[config.mk]
export PLATFORM = asap7
export DESIGN_NAME = mem_access_ctrl_flat
export DESIGN_NICKNAME = d
export VERILOG_FILES = /design/src/rtl/mem_access_ctrl_if.sv /design/src/rtl/mem_access_ctrl.sv /design/src/flat_wrapper.sv
export SDC_FILE = /design/constraint.sdc
export NUM_CORES = 1
export LEC_CHECK = 0
export BUFFER_PORTS_ARGS = -buffer_cell BUFx2_ASAP7_75t_R
export CAP_MARGIN = 15
export CORE_MARGIN = 2
export CORE_UTILIZATION = 50
export CORNER = BC
export CTS_BUF_LIST = BUFx2_ASAP7_75t_R BUFx4_ASAP7_75t_R BUFx8_ASAP7_75t_R
export CTS_CLUSTER_DIAMETER = 30
export CTS_CLUSTER_SIZE = 12
export DETAILED_ROUTE_END_ITERATION = 8
export PLACE_DENSITY = 0.74
export REMOVE_ABC_BUFFERS = 1
export SLEW_MARGIN = 30
export SYNTH_ARGS = -nofsm -noshare
export SYNTH_HDL_FRONTEND = slang
export SYNTH_SLANG_ARGS = --single-unit
[constraint.sdc]
# times in ps, capacitances in fF
create_clock -name clk -period 420 [get_ports clk]
set_input_delay 42 -clock clk [delete_from_list [all_inputs] [get_ports clk]]
set_output_delay 42 -clock clk [all_outputs]
set_load 0.5 [all_outputs]
[src/rtl/mem_access_ctrl_if.sv]
// Request/response and memory-port bundle for mem_access_ctrl.
// The master view belongs to the controller, the slave view to the pipeline/memory side.
interface mem_access_ctrl_if;
    logic        req_valid;
    logic        req_ready;
    logic        req_we;
    logic [1:0]  req_size;
    logic        req_signed;
    logic [31:0] req_addr;
    logic [31:0] req_wdata;

    logic        rsp_valid;
    logic [31:0] rsp_rdata;
    logic        rsp_err;

    logic [31:0] mem_addr;
    logic [31:0] mem_wdata;
    logic        mem_rw;
    logic [31:0] mem_rdata;

    modport master (
        input  req_valid, req_we, req_size, req_signed, req_addr, req_wdata, mem_rdata,
        output req_ready, rsp_valid, rsp_rdata, rsp_err, mem_addr, mem_wdata, mem_rw
    );

    modport slave (
        output req_valid, req_we, req_size, req_signed, req_addr, req_wdata, mem_rdata,
        input  req_ready, rsp_valid, rsp_rdata, rsp_err, mem_addr, mem_wdata, mem_rw
    );
endinterface

[src/rtl/mem_access_ctrl.sv]
// Load/store sequencer for a 4-byte-wide memory that acts on address changes.
// Sub-word stores are read-modify-write; defining RANGE_CHECK_EN rejects requests past MEM_TOP.
module mem_access_ctrl #(
    parameter int unsigned MEM_LAT   = 1,
    parameter logic [31:0] IDLE_ADDR = 32'hFFFF_FFFF,
    parameter logic [31:0] MEM_TOP   = 32'h0000_1000
) (
    input  logic              clk,
    input  logic              rst_n,
    mem_access_ctrl_if.master bus
);
    typedef enum logic [1:0] {IDLE, SETUP, ACCESS, PARK} state_t;

    localparam logic [1:0] SZ_BYTE = 2'b00;
    localparam logic [1:0] SZ_HALF = 2'b01;
    localparam logic [1:0] SZ_WORD = 2'b10;
    localparam logic [1:0] SZ_RSVD = 2'b11;

    localparam int CNT_W = (MEM_LAT > 1) ? $clog2(MEM_LAT) : 1;
    localparam logic [CNT_W-1:0] CNT_LAST = CNT_W'(MEM_LAT - 1);

`ifdef RANGE_CHECK_EN
    localparam bit RANGE_CHECK = 1'b1;
`else
    localparam bit RANGE_CHECK = 1'b0;
`endif

    state_t            state_reg, state_next;
    logic [CNT_W-1:0]  lat_cnt_reg, lat_cnt_next;
    logic              we_reg, we_next;
    logic [1:0]        size_reg, size_next;
    logic              sgn_reg, sgn_next;
    logic [31:0]       addr_reg, addr_next;
    logic [31:0]       wdata_reg, wdata_next;
    logic [31:0]       rd_reg, rd_next;
    logic              wphase_reg, wphase_next;
    logic              err_reg, err_next;

    logic              req_ready_reg, req_ready_next;
    logic              rsp_valid_reg, rsp_valid_next;
    logic [31:0]       rsp_rdata_reg, rsp_rdata_next;
    logic              rsp_err_reg, rsp_err_next;
    logic [31:0]       mem_addr_reg, mem_addr_next;
    logic [31:0]       mem_wdata_reg, mem_wdata_next;
    logic              mem_rw_reg, mem_rw_next;

    // 33-bit end address so that wrap-around counts as out of range
    logic [32:0]       req_end;
    logic              req_bad;
    logic              accept;
    logic              needs_rmw;

    assign req_end = {1'b0, bus.req_addr} + 33'd3;
    assign req_bad = (bus.req_size == SZ_RSVD)
                  || (RANGE_CHECK && (req_end > {1'b0, MEM_TOP}));
    assign accept  = bus.req_valid && req_ready_reg && (state_reg == IDLE);
    assign needs_rmw = we_reg && (size_reg != SZ_WORD) && !err_reg && !wphase_reg;

    // Byte lanes owned by the request: written on store merge, kept on load extraction
    logic [3:0]  lane_keep;
    logic        fill_bit;
    logic [31:0] merged_data;
    logic [31:0] load_data;

    always_comb begin
        case (size_reg)
            SZ_BYTE: lane_keep = 4'b0001;
            SZ_HALF: lane_keep = 4'b0011;
            default: lane_keep = 4'b1111;
        endcase
    end

    assign fill_bit = sgn_reg && ((size_reg == SZ_BYTE) ? rd_reg[7] : rd_reg[15]);

    genvar gi;
    generate
        for (gi = 0; gi < 4; gi++) begin : g_lane
            assign merged_data[8*gi +: 8] = lane_keep[gi] ? wdata_reg[8*gi +: 8] : rd_reg[8*gi +: 8];
            assign load_data[8*gi +: 8]   = lane_keep[gi] ? rd_reg[8*gi +: 8] : {8{fill_bit}};
        end
    endgenerate

    always_comb begin
        state_next     = state_reg;
        lat_cnt_next   = lat_cnt_reg;
        we_next        = we_reg;
        size_next      = size_reg;
        sgn_next       = sgn_reg;
        addr_next      = addr_reg;
        wdata_next     = wdata_reg;
        rd_next        = rd_reg;
        wphase_next    = wphase_reg;
        err_next       = err_reg;
        req_ready_next = req_ready_reg;
        rsp_valid_next = 1'b0;
        rsp_rdata_next = rsp_rdata_reg;
        rsp_err_next   = 1'b0;
        mem_addr_next  = mem_addr_reg;
        mem_wdata_next = mem_wdata_reg;
        mem_rw_next    = mem_rw_reg;

        case (state_reg)
            IDLE: begin
                req_ready_next = 1'b1;
                if (accept) begin
                    req_ready_next = 1'b0;
                    we_next        = bus.req_we;
                    size_next      = bus.req_size;
                    sgn_next       = bus.req_signed;
                    addr_next      = bus.req_addr;
                    wdata_next     = bus.req_wdata;
                    wphase_next    = 1'b0;
                    err_next       = req_bad;
                    if (req_bad) begin
                        state_next = PARK;
                    end else begin
                        state_next = SETUP;
                        // Sub-word stores start with a read phase; only word stores write first
                        mem_rw_next = bus.req_we && (bus.req_size == SZ_WORD);
                        if (bus.req_we && (bus.req_size == SZ_WORD)) begin
                            mem_wdata_next = bus.req_wdata;
                        end
                    end
                end
            end

            SETUP: begin
                state_next    = ACCESS;
                mem_addr_next = addr_reg;
                lat_cnt_next  = CNT_LAST;
            end

            ACCESS: begin
                if (lat_cnt_reg == '0) begin
                    state_next    = PARK;
                    mem_addr_next = IDLE_ADDR;
                    if (!mem_rw_reg) begin
                        rd_next = bus.mem_rdata;
                    end
                end else begin
                    lat_cnt_next = lat_cnt_reg - 1'b1;
                end
            end

            PARK: begin
                if (needs_rmw) begin
                    state_next     = SETUP;
                    wphase_next    = 1'b1;
                    mem_rw_next    = 1'b1;
                    mem_wdata_next = merged_data;
                end else begin
                    state_next     = IDLE;
                    req_ready_next = 1'b1;
                    rsp_valid_next = 1'b1;
                    rsp_err_next   = err_reg;
                    mem_rw_next    = 1'b0;
                    if (err_reg) begin
                        rsp_rdata_next = 32'h0;
                    end else if (!we_reg) begin
                        rsp_rdata_next = load_data;
                    end
                end
            end

            default: begin
                state_next = IDLE;
            end
        endcase
    end

    always_ff @(posedge clk) begin
        if (!rst_n) begin
            state_reg     <= IDLE;
            lat_cnt_reg   <= '0;
            we_reg        <= 1'b0;
            size_reg      <= 2'b00;
            sgn_reg       <= 1'b0;
            addr_reg      <= 32'h0;
            wdata_reg     <= 32'h0;
            rd_reg        <= 32'h0;
            wphase_reg    <= 1'b0;
            err_reg       <= 1'b0;
            req_ready_reg <= 1'b0;
            rsp_valid_reg <= 1'b0;
            rsp_rdata_reg <= 32'h0;
            rsp_err_reg   <= 1'b0;
            mem_addr_reg  <= IDLE_ADDR;
            mem_wdata_reg <= 32'h0;
            mem_rw_reg    <= 1'b0;
        end else begin
            state_reg     <= state_next;
            lat_cnt_reg   <= lat_cnt_next;
            we_reg        <= we_next;
            size_reg      <= size_next;
            sgn_reg       <= sgn_next;
            addr_reg      <= addr_next;
            wdata_reg     <= wdata_next;
            rd_reg        <= rd_next;
            wphase_reg    <= wphase_next;
            err_reg       <= err_next;
            req_ready_reg <= req_ready_next;
            rsp_valid_reg <= rsp_valid_next;
            rsp_rdata_reg <= rsp_rdata_next;
            rsp_err_reg   <= rsp_err_next;
            mem_addr_reg  <= mem_addr_next;
            mem_wdata_reg <= mem_wdata_next;
            mem_rw_reg    <= mem_rw_next;
        end
    end

    assign bus.req_ready = req_ready_reg;
    assign bus.rsp_valid = rsp_valid_reg;
    assign bus.rsp_rdata = rsp_rdata_reg;
    assign bus.rsp_err   = rsp_err_reg;
    assign bus.mem_addr  = mem_addr_reg;
    assign bus.mem_wdata = mem_wdata_reg;
    assign bus.mem_rw    = mem_rw_reg;
endmodule

[src/flat_wrapper.sv]
// flat-port wrapper written by rule: the top's interface ports become plain ports
module mem_access_ctrl_flat 
#(
    parameter int unsigned MEM_LAT   = 1,
    parameter logic [31:0] IDLE_ADDR = 32'hFFFF_FFFF,
    parameter logic [31:0] MEM_TOP   = 32'h0000_1000
)
  (clk, rst_n, bus_req_valid, bus_req_we, bus_req_size, bus_req_signed, bus_req_addr, bus_req_wdata, bus_mem_rdata, bus_req_ready, bus_rsp_valid, bus_rsp_rdata, bus_rsp_err, bus_mem_addr, bus_mem_wdata, bus_mem_rw);
  mem_access_ctrl_if bus_i ();
  input  logic clk;
  input  logic rst_n;
  input wire logic [$bits(bus_i.req_valid)-1:0] bus_req_valid;
  input wire logic [$bits(bus_i.req_we)-1:0] bus_req_we;
  input wire logic [$bits(bus_i.req_size)-1:0] bus_req_size;
  input wire logic [$bits(bus_i.req_signed)-1:0] bus_req_signed;
  input wire logic [$bits(bus_i.req_addr)-1:0] bus_req_addr;
  input wire logic [$bits(bus_i.req_wdata)-1:0] bus_req_wdata;
  input wire logic [$bits(bus_i.mem_rdata)-1:0] bus_mem_rdata;
  output wire logic [$bits(bus_i.req_ready)-1:0] bus_req_ready;
  output wire logic [$bits(bus_i.rsp_valid)-1:0] bus_rsp_valid;
  output wire logic [$bits(bus_i.rsp_rdata)-1:0] bus_rsp_rdata;
  output wire logic [$bits(bus_i.rsp_err)-1:0] bus_rsp_err;
  output wire logic [$bits(bus_i.mem_addr)-1:0] bus_mem_addr;
  output wire logic [$bits(bus_i.mem_wdata)-1:0] bus_mem_wdata;
  output wire logic [$bits(bus_i.mem_rw)-1:0] bus_mem_rw;
  assign bus_i.req_valid = bus_req_valid;
  assign bus_i.req_we = bus_req_we;
  assign bus_i.req_size = bus_req_size;
  assign bus_i.req_signed = bus_req_signed;
  assign bus_i.req_addr = bus_req_addr;
  assign bus_i.req_wdata = bus_req_wdata;
  assign bus_i.mem_rdata = bus_mem_rdata;
  assign bus_req_ready = bus_i.req_ready;
  assign bus_rsp_valid = bus_i.rsp_valid;
  assign bus_rsp_rdata = bus_i.rsp_rdata;
  assign bus_rsp_err = bus_i.rsp_err;
  assign bus_mem_addr = bus_i.mem_addr;
  assign bus_mem_wdata = bus_i.mem_wdata;
  assign bus_mem_rw = bus_i.mem_rw;
  mem_access_ctrl #(.MEM_LAT(MEM_LAT), .IDLE_ADDR(IDLE_ADDR), .MEM_TOP(MEM_TOP)) u_core (.clk(clk), .rst_n(rst_n), .bus(bus_i));
endmodule
Word-level counts from Yosys, hierarchy flattened
Index checks and enable logic that the tools add are counted.
{"block": "op_classes", "addsub": 1, "eq_ne": 14, "muxes": 37, "bitwise": 5, "n_reduce_logical": 24}
{"cell": "$mux W32", "count": 7}
{"cell": "$pmux W32 S2", "count": 2}
{"cell": "$mux W8", "count": 8}
{"cell": "$ne A2 B2 Y1 const B", "count": 6}
{"cell": "$reduce_and A3 Y1", "count": 4}
{"cell": "$mux W1", "count": 11}
{"cell": "$reduce_and A2 Y1", "count": 5}
{"cell": "$eq A2 B2 Y1 const B", "count": 4}
{"cell": "$pmux W1 S2", "count": 4}
{"cell": "$pmux W2 S4", "count": 1}
{"cell": "$pmux W4 S2", "count": 1}
{"cell": "$logic_and A1 B1 Y1", "count": 7}
{"cell": "$mux W2", "count": 3}
{"cell": "$not A1 Y1", "count": 5}
{"cell": "$reduce_and A5 Y1", "count": 1}
{"cell": "$eq A2 B1 Y1 const B", "count": 2}
{"cell": "$logic_not A2 Y1", "count": 2}
{"cell": "$ne A2 B1 Y1 const B", "count": 2}
{"cell": "$reduce_bool A2 Y1", "count": 2}
{"cell": "$reduce_or A3 Y1", "count": 1}
{"cell": "$logic_not A1 Y1", "count": 2}
{"cell": "$sub A1 B1 Y1 const B", "count": 1}
{"block": "word_totals", "ff_bits": 205, "in_bits": 103, "output_inout_bits": 100, "elab_cells": 98}

Depth between registers and ports, before layout
Gate-level depths: netlist (run 1).
{"block": "logic_depth", "word_depth": 6, "depth_mapped": 8}

Worst setup path after synthesis (run 1)
OpenSTA, ideal clock, no wires.
{"block": "synth_path", "path_type": "reg2reg", "from": "register u_core.state_reg[1]", "to": "register u_core.rsp_rdata_reg[23] (netlist: u_core.bus.rsp_rdata[23])", "setup_time_ps": 15.1, "arrival_ps": 187.5, "t_required_ps": 404.9, "path_slack_ps": 217.4, "path_stages_with_launch": 9, "n_path_buf": 3, "cell_sequence": "DFFHQNx1 -> OR2x6 -> OR3x1 -> BUFx6f -> OR2x2 -> BUFx6f -> BUFx12f -> OAI22x1 -> OA21x2"}
{"block": "synth_between", "elab_chain_len": 2}
{"element": "start: declaration", "line": "mem_access_ctrl.sv:28", "source": "state_t state_reg, state_next;"}
{"element": "start signal: assignment", "line": "mem_access_ctrl.sv:191", "source": "state_reg <= state_next;"}
{"element": "$eq A2 B2 Y1", "line": "mem_access_ctrl.sv:102", "source": "case (state_reg)"}
{"element": "$reduce_and A3 Y1 (no source line)"}
{"element": "end signal: assignment", "line": "mem_access_ctrl.sv:203", "source": "rsp_rdata_reg <= rsp_rdata_next;"}
{"element": "end: declaration", "line": "mem_access_ctrl.sv:41", "source": "logic [31:0] rsp_rdata_reg, rsp_rdata_next;"}
Every way passes these cells.
A chain may end at the register's enable or synchronous reset.

Worst setup path in the final report (run 1)
{"block": "layout_path", "from": "register u_core.state_reg[1]", "to": "register u_core.mem_wdata_reg[31] (netlist: u_core.bus.mem_wdata[31])"}
{"block": "layout_between", "elab_chain_len": 4}
{"element": "$logic_not A2 Y1", "line": "mem_access_ctrl.sv:56, mem_access_ctrl.sv:102"}
{"element": "$logic_and A1 B1 Y1", "line": "mem_access_ctrl.sv:56", "source": "assign accept = bus.req_valid && req_ready_reg && (state_reg == IDLE);"}
{"element": "$ne A2 B1 Y1 (no source line)"}
{"element": "$reduce_and A5 Y1 (no source line)"}
{"element": "end signal: assignment", "line": "mem_access_ctrl.sv:206", "source": "mem_wdata_reg <= mem_wdata_next;"}
{"element": "end: declaration", "line": "mem_access_ctrl.sv:44", "source": "logic [31:0] mem_wdata_reg, mem_wdata_next;"}
Several ways; a longest one is shown, not always the timed one.

==> out/qor.csv, run 1 <==
stage;metric;value;unit
status;status;complete, no violations;
job;maxCapViolCount;0;
route;wl_m2;1220;um
worst_setup_path;crit_path_max_incr_delay;85;ps
route;drc;0;
worst_setup_path;rrSetupSlack;82;ps
worst_setup_path;cp-start-kind;register;
placement;hpwl;2130;um
route;drt-total-wl;3180;um
timing;timing.final.crit_share;80.5;%
global_routing;grt_pass1_vias;9224;
route;drtIter0Drc;350;
timing;timing.final.max_slew_violations;0;
worst_setup_path;cp-end-kind;register;
yosys;syn-cell-area;135;sq um
cells_and_area;nets;1373;
cells_and_area;final_common_cell;BUFx2;
worst_hold_path;min_from;bus_mem_rdata[26];
cells_and_area;mostFrequentLayoutCells;BUFx2, DFFHQNx1, OA211x2, NAND2x1, INVx1;
timing;finalHoldViolCount;0;
worst_hold_path;holdPathEnd;u_core.rd_reg[26]$_SDFFE_PN0P_;
clock_network;cts_buffers;20;
route;wl_per_cell;2.29;um
placement;port-buffer-count;202;
route;wl_m4;405;um
timing;layout_min_cycle_time;338;ps
cells_and_area;register_area;59.5;sq um
route;vias;10200;
yosys;yosysSeqAreaShare;44.1;%
clock_network;clkLatencyLatePin;68;ps
clock_network;clkTransAtPathRegs;13;ps
timing;setup_viol;0;
global_routing;grt_first_pass_wirelength;4890;um
floorplan;die_h;20.4;um
timing;slew_headroom;43.7;%
global_routing;grt_start_max_net_pins;83;
timing;worst_slew_pin_slew;180;ps
clock_network;clock-sinks;204;
timing;clock-skew-final;4.30;ps
worst_setup_path;cpLargestDelayFamily;simple AND/OR/NAND/NOR gates;
worst_setup_path;regToRegEndpoint;u_core.bus.mem_wdata[31]$_SDFFE_PN0P_;
global_routing;grt_use_total;8.83;%
route;final_antenna_net_count;0;
clock_network;clockBufferDepth;3;
worst_setup_path;critical_path_class;register to register;
worst_setup_path;crit_required;478;ps
cells_and_area;design_area;157;sq um
power;vdd_drop_max;6.01;mV
clock_network;htreeDepth;1;
power;power;1740;uW
timing;rsz0062_at_grt;no;
yosys;async_reset_ff_share;0;%
cells_and_area;area_growth;16.3;%
yosys;yosysUniqueCellTypes;28;
yosys;synth_area_per_cell;0.130;sq um
yosys;syn_inst;1042;
floorplan;die_x;20.4;um
clock_network;root_buffer;BUFx4;
route;first_pass_iters;6;
floorplan;initial_core_util;50.9;%
floorplan;io_pins;203;
cells_and_area;layout-drive-gt1-share;45.4;%
worst_setup_path;crit_chain;AND4x2 -> NAND2x2 -> NAND2x1 -> OA211x2;
worst_setup_path;r2r_start;u_core.state_reg[1]$_SDFFE_PN0P_;
yosys;ys_warn_count;1;
cells_and_area;multiInputGateArea;62.5;sq um
cells_and_area;fill_cells;1402;
floorplan;core-area;265;sq um
cells_and_area;final_core_util;59.2;%
clock_network;cts-resized-gates;0;
cells_and_area;diodes;0;
clock_network;cts_tree;built;
floorplan;num_rows;60;
worst_setup_path;cp-startpoint;u_core.state_reg[1]$_SDFFE_PN0P_;
worst_hold_path;hold_depth;3;
yosys;synth-seq-cells;204;
route;viasPerCell;7.33;
floorplan;die_area;417;sq um
worst_setup_path;worstPathArrival;396;ps
placement;place_congestion;0.535;
timing;finalSetupTns;0;ps
worst_setup_path;crit_fanout;33;
worst_setup_path;r2r_cells;4;
power;powerDensity;11100;mW/mm^2
placement;place_area;147;sq um
worst_setup_path;cp_slowest_cell;DFFHQNx1;
yosys;ys.flop_type;DFFHQNx1;
global_routing;overflow;0;
worst_hold_path;holdCritPathClass;input pin to register;
timing;max_freq;2960;MHz
worst_setup_path;path_buf_inv;0;
route;m3_length;1420;um
power;p_leak;0.102;uW
[cell type report]
cell class / instances / share of cell area (%)
Multi-Input combinational cell: 612 / 39.8
Sequential cell: 204 / 37.9
Timing Repair Buffer: 297 / 14.1
Inverter: 135 / 3.78
Tap cell: 120 / 2.23
Clock buffer: 21 / 2.20
[routing by layer]
metal / up-vias / part of all wire [%] / global-route usage (%)
M7: - / 0 / 0
M6: 0 / 0.094 / 0
M5: 2 / 4.1 / 2.11
M4: 130 / 13 / 3.94
M3: 598 / 45 / 16.6
M2: 5465 / 38 / 20.6
M1: 3988 / - / -
[worst min-delay path, stage by stage]
cell and delay (ps):
BUFx2 10, BUFx2 12, OA211x2 21
[Yosys cell counts, types with 2 or more instances]
cell / count / share of area (%)
AND3x1: 36 / 2.3
NOR2x1: 18 / 1.2
OR3x1: 13 / 0.84
AND2x2: 44 / 2.9
BUFx2: 79 / 4.3
DFFHQNx1: 204 / 44
OA211x2: 152 / 13
AO221x1: 32 / 3.5
AOI21x1: 9 / 0.78
OR2x2: 18 / 1.2
INVx1: 133 / 4.3
OAI22x1: 24 / 2.6
BUFx3: 8 / 0.52
OA21x2: 35 / 2.6
NAND2x1: 145 / 9.4
AND4x2: 2 / 0.17
OR4x1: 7 / 0.53
INVx2: 2 / 0.086
BUFx6f: 2 / 0.22
AO21x1: 71 / 4.6
[worst max-delay path by stage]
stage                                             to  slack (ps)  cells after the start
6_report       u_core.bus.mem_wdata[31]$_SDFFE_PN0P_          82                      4
5_1_grt        u_core.bus.mem_wdata[31]$_SDFFE_PN0P_          70                      4
4_1_cts        u_core.bus.mem_wdata[31]$_SDFFE_PN0P_          86                      4
3_5_place_dp   u_core.bus.mem_wdata[31]$_SDFFE_PN0P_          84                      4
3_3_place_gp   u_core.bus.mem_wdata[28]$_SDFFE_PN0P_          86                      4
2_1_floorplan          u_core.rd_reg[0]$_SDFFE_PN0P_         -71                      3
[logic make-up after synthesis]
logic type / count (synthesis) / share of synthesized area, %
buf+inv: 226 / 9.67
flops: 204 / 44.1
compound gates: 325 / 27.4
simple gates: 287 / 18.9
[report_power, final]
group,leakage [uW],switching (uW),internal (uW)
logic,0.0671,184,209
registers,0.0323,59.2,846
clock network,0.00297,235,211
total,0.102,477,1270
[timing repair]
action,4_1_cts,5_1_grt
endpoints found under the hold margin,87,1
setup buffers,0,0
hold buffers,83,1
[stage by stage]
step                      worst slack, ps  hold WS (ps)  std cells
after floorplan                     -71.1          37.7        951
after global placement               86.2          44.9       1284
after detailed placement             83.8          45.1       1284
after CTS                            86.4          1.09       1388
after global routing                 70.1          1.10       1389
final                                82.1          4.66       1389
Power figures use the tool's default switching activity.
==> run 2: changes to the inputs <==
==> constraint.sdc (replaced) <==
# times in ps, capacitances in fF
create_clock -name clk -period 345 [get_ports clk]
set_input_delay 34.5 -clock clk [delete_from_list [all_inputs] [get_ports clk]]
set_output_delay 34.5 -clock clk [all_outputs]
set_load 0.5 [all_outputs]
==> run 2 against run 1 <==
  * Cell count up 6.6%
  * Critical path depth unchanged
  * First-iteration DRC count down 6.0%
  * Hold slack worse by 0.58 ps
  * Setup slack worse by 33 ps
  * Maximum frequency up 14%
  * Critical endpoint is now u_core.bus.mem_wdata[24]$_SDFFE_PN0P_
  * Cell area up 4.3%
  * Clock-buffer cell count unchanged
  * Sequential power up 20%
  * Via count up 4.9%
  * Total power up 23%
  * Combinational power up 30%
==> out/qor.csv, run 2 (same netlist as run 1, synthesis figures left out) <==
stage;metric;value;unit
worst_setup_path;rrSetupSlack;49;ps
clock_network;cts_buffers;20;
cells_and_area;diodes;0;
global_routing;grt_pass1_vias;9669;
cells_and_area;fin_cells;1480;
placement;hpwl;2160;um
cells_and_area;design_area;164;sq um
clock_network;htreeDepth;1;
timing;layout_min_cycle_time;296;ps
route;vias;10700;
timing;finalHoldViolCount;0;
worst_hold_path;min_from;bus_req_wdata[29];
timing;slew_headroom;55.7;%
power;seq_power_share;51.0;%
timing;clock-skew-final;4.17;ps
cells_and_area;fill_cells;1436;
power;p_sw;589;uW
floorplan;io_pins;203;
worst_setup_path;critical_path_class;register to register;
timing;max_freq;3380;MHz
clock_network;postCtsSetupBuffers;0;
route;drc;0;
global_routing;grt_start_max_net_pins;68;
timing;worst_slew_pin_slew;142;ps
worst_hold_path;holdPathEnd;u_core.wdata_reg[29]$_SDFFE_PN0P_;
floorplan;num_rows;60;
floorplan;die_area;417;sq um
clock_network;cts_tree;built;
clock_network;cts-resized-gates;0;
cells_and_area;layout-drive-gt1-share;49.0;%
power;powerDensity;13100;mW/mm^2
cells_and_area;mostFrequentLayoutCells;BUFx2, DFFHQNx1, OA211x2, NAND2x1, INVx1;
worst_hold_path;holdCritPathClass;input pin to register;
timing;setup_viol;0;
power;combPwrFrac;23.7;%
cells_and_area;area_growth;21.3;%
clock_network;clkTransAtPathRegs;13;ps
route;viasPerCell;7.22;
worst_setup_path;crit_fanout;33;
worst_setup_path;cp-end-kind;register;
worst_hold_path;hold_depth;3;
worst_setup_path;cp-start-kind;register;
global_routing;overflow;0;
placement;place_area;148;sq um
route;drtIter0Drc;329;
timing;timing.final.max_slew_violations;0;
clock_network;clkLatencyLatePin;69;ps
placement;dp_cells;1289;
placement;post-place-ws;49.5;ps
global_routing;grt_use_total;9.08;%
route;drt-total-wl;3280;um
power;switching_share;27.5;%
timing;finalSetupTns;0;ps
cells_and_area;final_common_cell;BUFx2;
worst_setup_path;r2r_cells;4;
power;internal_power;1550;uW
worst_setup_path;crit_required;403;ps
power;vdd_drop_max;6.08;mV
global_routing;grt_first_pass_wirelength;5020;um
timing;timing.final.crit_share;85.8;%
clock_network;clock-sinks;204;
worst_setup_path;worstPathArrival;355;ps
status;status;complete, no violations;
floorplan;core-area;265;sq um
cells_and_area;nets;1464;
worst_setup_path;r2r_start;u_core.state_reg[1]$_SDFFE_PN0P_;
floorplan;initial_core_util;50.9;%
floorplan;die_x;20.4;um
clock_network;clockBufferDepth;3;
worst_setup_path;regToRegEndpoint;u_core.bus.mem_wdata[24]$_SDFFE_PN0P_;
floorplan;die_h;20.4;um
route;wl_per_cell;2.22;um
route;final_antenna_net_count;0;
route;first_pass_iters;4;
job;maxCapViolCount;0;
power;p_leak;0.107;uW
timing;setup_ws;48.9;ps
placement;place_congestion;0.536;
clock_network;root_buffer;BUFx4;
timing;rsz0062_at_grt;no;
power;power.share.clock;25.3;%
placement;port-buffer-count;202;
-- run 2: how the worst max path moves through the flow --
stage	slack, ps	startpoint	cells after the start	endpoint
after floorplan	-146	u_core.state_reg[0]$_SDFFE_PN0P_	3	u_core.rd_reg[0]$_SDFFE_PN0P_
after global placement	52	u_core.state_reg[1]$_SDFFE_PN0P_	4	u_core.bus.mem_wdata[9]$_SDFFE_PN0P_
after detailed placement	49	u_core.state_reg[1]$_SDFFE_PN0P_	4	u_core.bus.mem_wdata[13]$_SDFFE_PN0P_
after CTS	52	u_core.state_reg[1]$_SDFFE_PN0P_	4	u_core.bus.mem_wdata[24]$_SDFFE_PN0P_
after global routing	39	u_core.bus.req_ready$_SDFFE_PN0P_	5	u_core.bus.mem_wdata[14]$_SDFFE_PN0P_
final	49	u_core.state_reg[1]$_SDFFE_PN0P_	4	u_core.bus.mem_wdata[24]$_SDFFE_PN0P_
-- run 2: critical path, cell delays in order, from the launching register on --
cell,delay (ps)
DFFHQNx1,54
AND4x2,62
NAND2x2,42
NAND2x1,82
OA211x2,36
-- run 2: final cells by class --
| cell class | instances | area, sq um | area share [%] |
|---|---|---|---|
| clock buffer | 21 | 3.46 | 2.11 |
| sequential | 204 | 59.5 | 36.3 |
| multi-input combinational | 612 | 62.5 | 38.2 |
| timing repair buffer | 388 | 28.9 | 17.6 |
| inverter | 135 | 5.93 | 3.62 |
| tap | 120 | 3.50 | 2.14 |
-- run 2: timing repair --
action	4_1_cts	5_1_grt
hold buffers	166	4
setup endpoints to repair	0	0
hold endpoints to repair	92	4
-- run 2: metal layers --
layer | GRT usage [%] | routed length [um]
M7 | 0 | 0
M6 | 0 | 0
M5 | 2.33 | 140
M4 | 3.68 | 420
M3 | 17.3 | 1460
M2 | 21.2 | 1250
-- run 2: per-stage QoR --
step | hold WS (ps) | power, uW | utilization (%)
2_1_floorplan | 30.2 | 1510 | -
3_3_place_gp | 45.2 | 1580 | 55.8
3_5_place_dp | 44.7 | 1580 | 55.8
4_1_cts | 1.32 | 2150 | 61.7
5_1_grt | 0.242 | 2210 | 61.8
6_report | 4.08 | 2140 | 61.8
-- run 2: power groups by stage --
stage | Sequential (uW) | Combinational (uW) | Clock [uW]
2_1_floorplan | 1130 | 377 | 0
3_3_place_gp | 1120 | 459 | 0
3_5_place_dp | 1120 | 462 | 0
4_1_cts | 1090 | 506 | 548
5_1_grt | 1100 | 534 | 575
6_report | 1090 | 509 | 542
==> run 3: changes to the inputs <==
--- a/config.mk
+++ b/config.mk
@@ -5,6 +5,7 @@
 export SDC_FILE = /design/constraint.sdc
 export NUM_CORES = 1
 export LEC_CHECK = 0
+export ABC_AREA = 1
 export BUFFER_PORTS_ARGS = -buffer_cell BUFx2_ASAP7_75t_R
 export CAP_MARGIN = 15
 export CORE_MARGIN = 2
==> constraint.sdc (replaced) <==
# times in ps, capacitances in fF
create_clock -name clk -period 340 [get_ports clk]
set_input_delay 85 -clock clk [delete_from_list [all_inputs] [get_ports clk]]
set_output_delay 85 -clock clk [all_outputs]
set_load 0.5 [all_outputs]
==> run 3 against run 2 <==
  * Sequential share of layout area increased by 2.7 points
  * Non-clock buffer count decreased by 169
  * Core utilization decreased by 4.3 points
  * Total power increased by 1.3%
  * Synthesized area increased by 0.24%
  * Critical path type unchanged
  * Critical path depth increased by 3
  * Global-route usage decreased by 0.89 points
  * Highest routed layer unchanged
  * Clock power increased by 1%
  * Combinational power about the same
  * Sequential power about the same
  * Clock-buffer cell count unchanged
==> out/qor.csv, run 3 <==
stage;metric;value;unit
status;status;complete, no violations;
cells_and_area;diodes;0;
route;drc;0;
yosys;synth_top_area_share;44.0;%
clock_network;cts-resized-gates;0;
worst_setup_path;r2r_start;u_core.state_reg[0]$_SDFFE_PN0P_;
global_routing;grt_first_pass_wirelength;4490;um
route;drtIter0Drc;271;
route;vias;9162;
worst_hold_path;hold_depth;2;
worst_setup_path;crit_fanout;64;
worst_setup_path;rrSetupSlack;87;ps
floorplan;core-area;265;sq um
route;wl_per_cell;2.20;um
floorplan;die_h;20.5;um
worst_setup_path;cp-start-kind;register;
route;drt-total-wl;2930;um
yosys;syn-cell-area;135;sq um
power;seq_power_share;51.5;%
power;switching_share;27.8;%
route;final_antenna_net_count;0;
power;p_sw;605;uW
placement;post-place-ws;89.0;ps
clock_network;root_buffer;BUFx4;
cells_and_area;final_common_cell;DFFHQNx1;
cells_and_area;fin_cells;1327;
timing;layout_min_cycle_time;253;ps
worst_setup_path;crit_required;399;ps
clock_network;clock-sinks;204;
global_routing;overflow;0;
yosys;synth_most_common_cell;DFFHQNx1;
clock_network;postCtsSetupBuffers;0;
worst_setup_path;regToRegEndpoint;u_core.bus.mem_wdata[12]$_SDFFE_PN0P_;
clock_network;postCtsHoldBufs;0;
route;wl_m4;277;um
placement;hpwl;2050;um
clock_network;htreeDepth;1;
timing;worst_slew_pin_slew;240;ps
clock_network;clkTransAtPathRegs;13;ps
route;viasPerCell;6.90;
power;p_leak;0.0956;uW
route;first_pass_iters;4;
floorplan;initial_core_util;51.1;%
worst_hold_path;holdPathEnd;u_core.rd_reg[10]$_SDFFE_PN0P_;
yosys;syn_inst;1047;
global_routing;grt_use_total;8.19;%
placement;port-buffer-count;202;
yosys;synth_common_cells;DFFHQNx1, NAND2x1, INVx1;
cells_and_area;fill_cells;1431;
timing;timing.final.max_slew_violations;0;
timing;clock-skew-final;5.30;ps
cells_and_area;nets;1311;
floorplan;die_area;418;sq um
floorplan;num_rows;60;
power;internal_power;1570;uW
timing;timing.final.crit_share;74.4;%
clock_network;cts_buffers;20;
timing;max_freq;3950;MHz
clock_network;clockBufferDepth;3;
worst_setup_path;r2r_cells;7;
power;combPwrFrac;23.3;%
timing;setup_ws;87.0;ps
yosys;synth-seq-cells;204;
cells_and_area;mostFrequentLayoutCells;DFFHQNx1, NAND2x1, BUFx2, INVx1, OA211x2;
yosys;yosysSeqAreaShare;44.0;%
floorplan;die_x;20.5;um
worst_setup_path;critical_path_class;register to register;
yosys;ys_warn_count;1;
global_routing;grt_start_max_net_pins;92;
yosys;ys.flop_type;DFFHQNx1;
timing;rsz0062_at_grt;no;
route;wl_m2;1150;um
timing;slew_headroom;24.9;%
yosys;yosysUniqueCellTypes;26;
floorplan;io_pins;203;
timing;finalHoldViolCount;0;
power;power.share.clock;25.2;%
timing;whs;35.1;ps
power;vdd_drop_max;7.01;mV
placement;dp_cells;1306;
worst_setup_path;worstPathArrival;312;ps
yosys;async_reset_ff_share;0;%
yosys;synth_area_per_cell;0.129;sq um
job;maxCapViolCount;0;
route;m3_length;1260;um
global_routing;grt_pass1_vias;8465;
power;powerDensity;14300;mW/mm^2
cells_and_area;area_growth;12.5;%
worst_hold_path;min_from;bus_mem_rdata[10];
clock_network;clkLatencyLatePin;68;ps
cells_and_area;layout-drive-gt1-share;35.8;%
placement;place_congestion;0.555;
clock_network;cts_tree;built;
yosys;synth_area_leaders;DFFHQNx1, NAND2x1, OA211x2;
worst_setup_path;cp-end-kind;register;
timing;setup_viol;0;
yosys;yosysTopAreaCell;DFFHQNx1;
worst_hold_path;holdCritPathClass;input pin to register;
## run 3: cell count changes after synthesis, sizes merged, moves of 19 or more
cell   before  now
AO221      32    0
OAI21       1   66
NOR2       19   48
AOI21       9   43
OR2        19    0
AND2       44   63
OA211     152   97
NAND2     146  205
INV       135  115
## run 3: worst max path at each step
stage | start | endpoint | slack (ps) | depth (start not counted)
3_3_place_gp | bus_req_valid | u_core.bus.mem_wdata[4]$_SDFFE_PN0P_ | 92 | 8
5_1_grt | u_core.size_reg[1]$_SDFFE_PN0P_ | u_core.bus.rsp_rdata[23]$_SDFFE_PN0P_ | 84 | 5
6_report | u_core.state_reg[0]$_SDFFE_PN0P_ | u_core.bus.mem_wdata[12]$_SDFFE_PN0P_ | 87 | 7
3_5_place_dp | bus_req_valid | u_core.bus.mem_wdata[16]$_SDFFE_PN0P_ | 89 | 8
4_1_cts | u_core.size_reg[1]$_SDFFE_PN0P_ | u_core.bus.rsp_rdata[23]$_SDFFE_PN0P_ | 96 | 5
2_1_floorplan | u_core.state_reg[1]$_SDFFE_PN0P_ | u_core.bus.mem_wdata[0]$_SDFFE_PN0P_ | -179 | 6
## run 3: layer usage
metal  vias up  part of all wire [%]  global-route usage (%)
M1        3708                     -                       -
M2        4839                    39                    18.8
M3         452                    43                    14.8
M4         163                   9.5                    2.98
M5           0                   8.2                    3.74
M6           0                     0                       0
M7           -                     0                       0
## run 3: worst max-delay path: stages (launching register included)
cell,delay (ps)
DFFHQNx1,47
NOR2x2,11
INVx2,14
BUFx3,35
AO21x1,40
OAI21x1,12
OAI21x1,8
NOR2x1,10
## run 3: logic make-up after synthesis
logic type             synth area share (%)
DFF                                    44.0
AOI/OAI and AO/OA                      24.6
and+or+nand+nor                        22.8
buffers and inverters                  8.66
## run 3: stage by stage
step	area, sq um	utilization [%]	power (uW)	setup TNS [ps]
6_report	152	57.5	2170	0
4_1_cts	152	57.5	2180	0
2_1_floorplan	129	-	1550	-7407
5_1_grt	152	57.5	2230	0
3_5_place_dp	149	56.1	1650	0
3_3_place_gp	149	56.1	1650	0
## run 3: final cells by class
cell class                      count  area [sq um]  area share (%)
Multi-Input combinational cell    648          64.1            42.1
Sequential cell                   204          59.5            39.1
Timing Repair Buffer              219          16.6            10.9
Inverter                          115          5.15            3.38
Tap cell                          120          3.50            2.30
Clock buffer                       21          3.46            2.27
## run 3: power by group through the flow
stage | Sequential [uW] | Combinational [uW] | Clock (uW)
floorplan | 1140 | 403 | 0
global placement | 1150 | 502 | 0
detailed placement | 1150 | 505 | 0
CTS | 1120 | 508 | 554
global route | 1120 | 533 | 577
finish | 1120 | 507 | 548
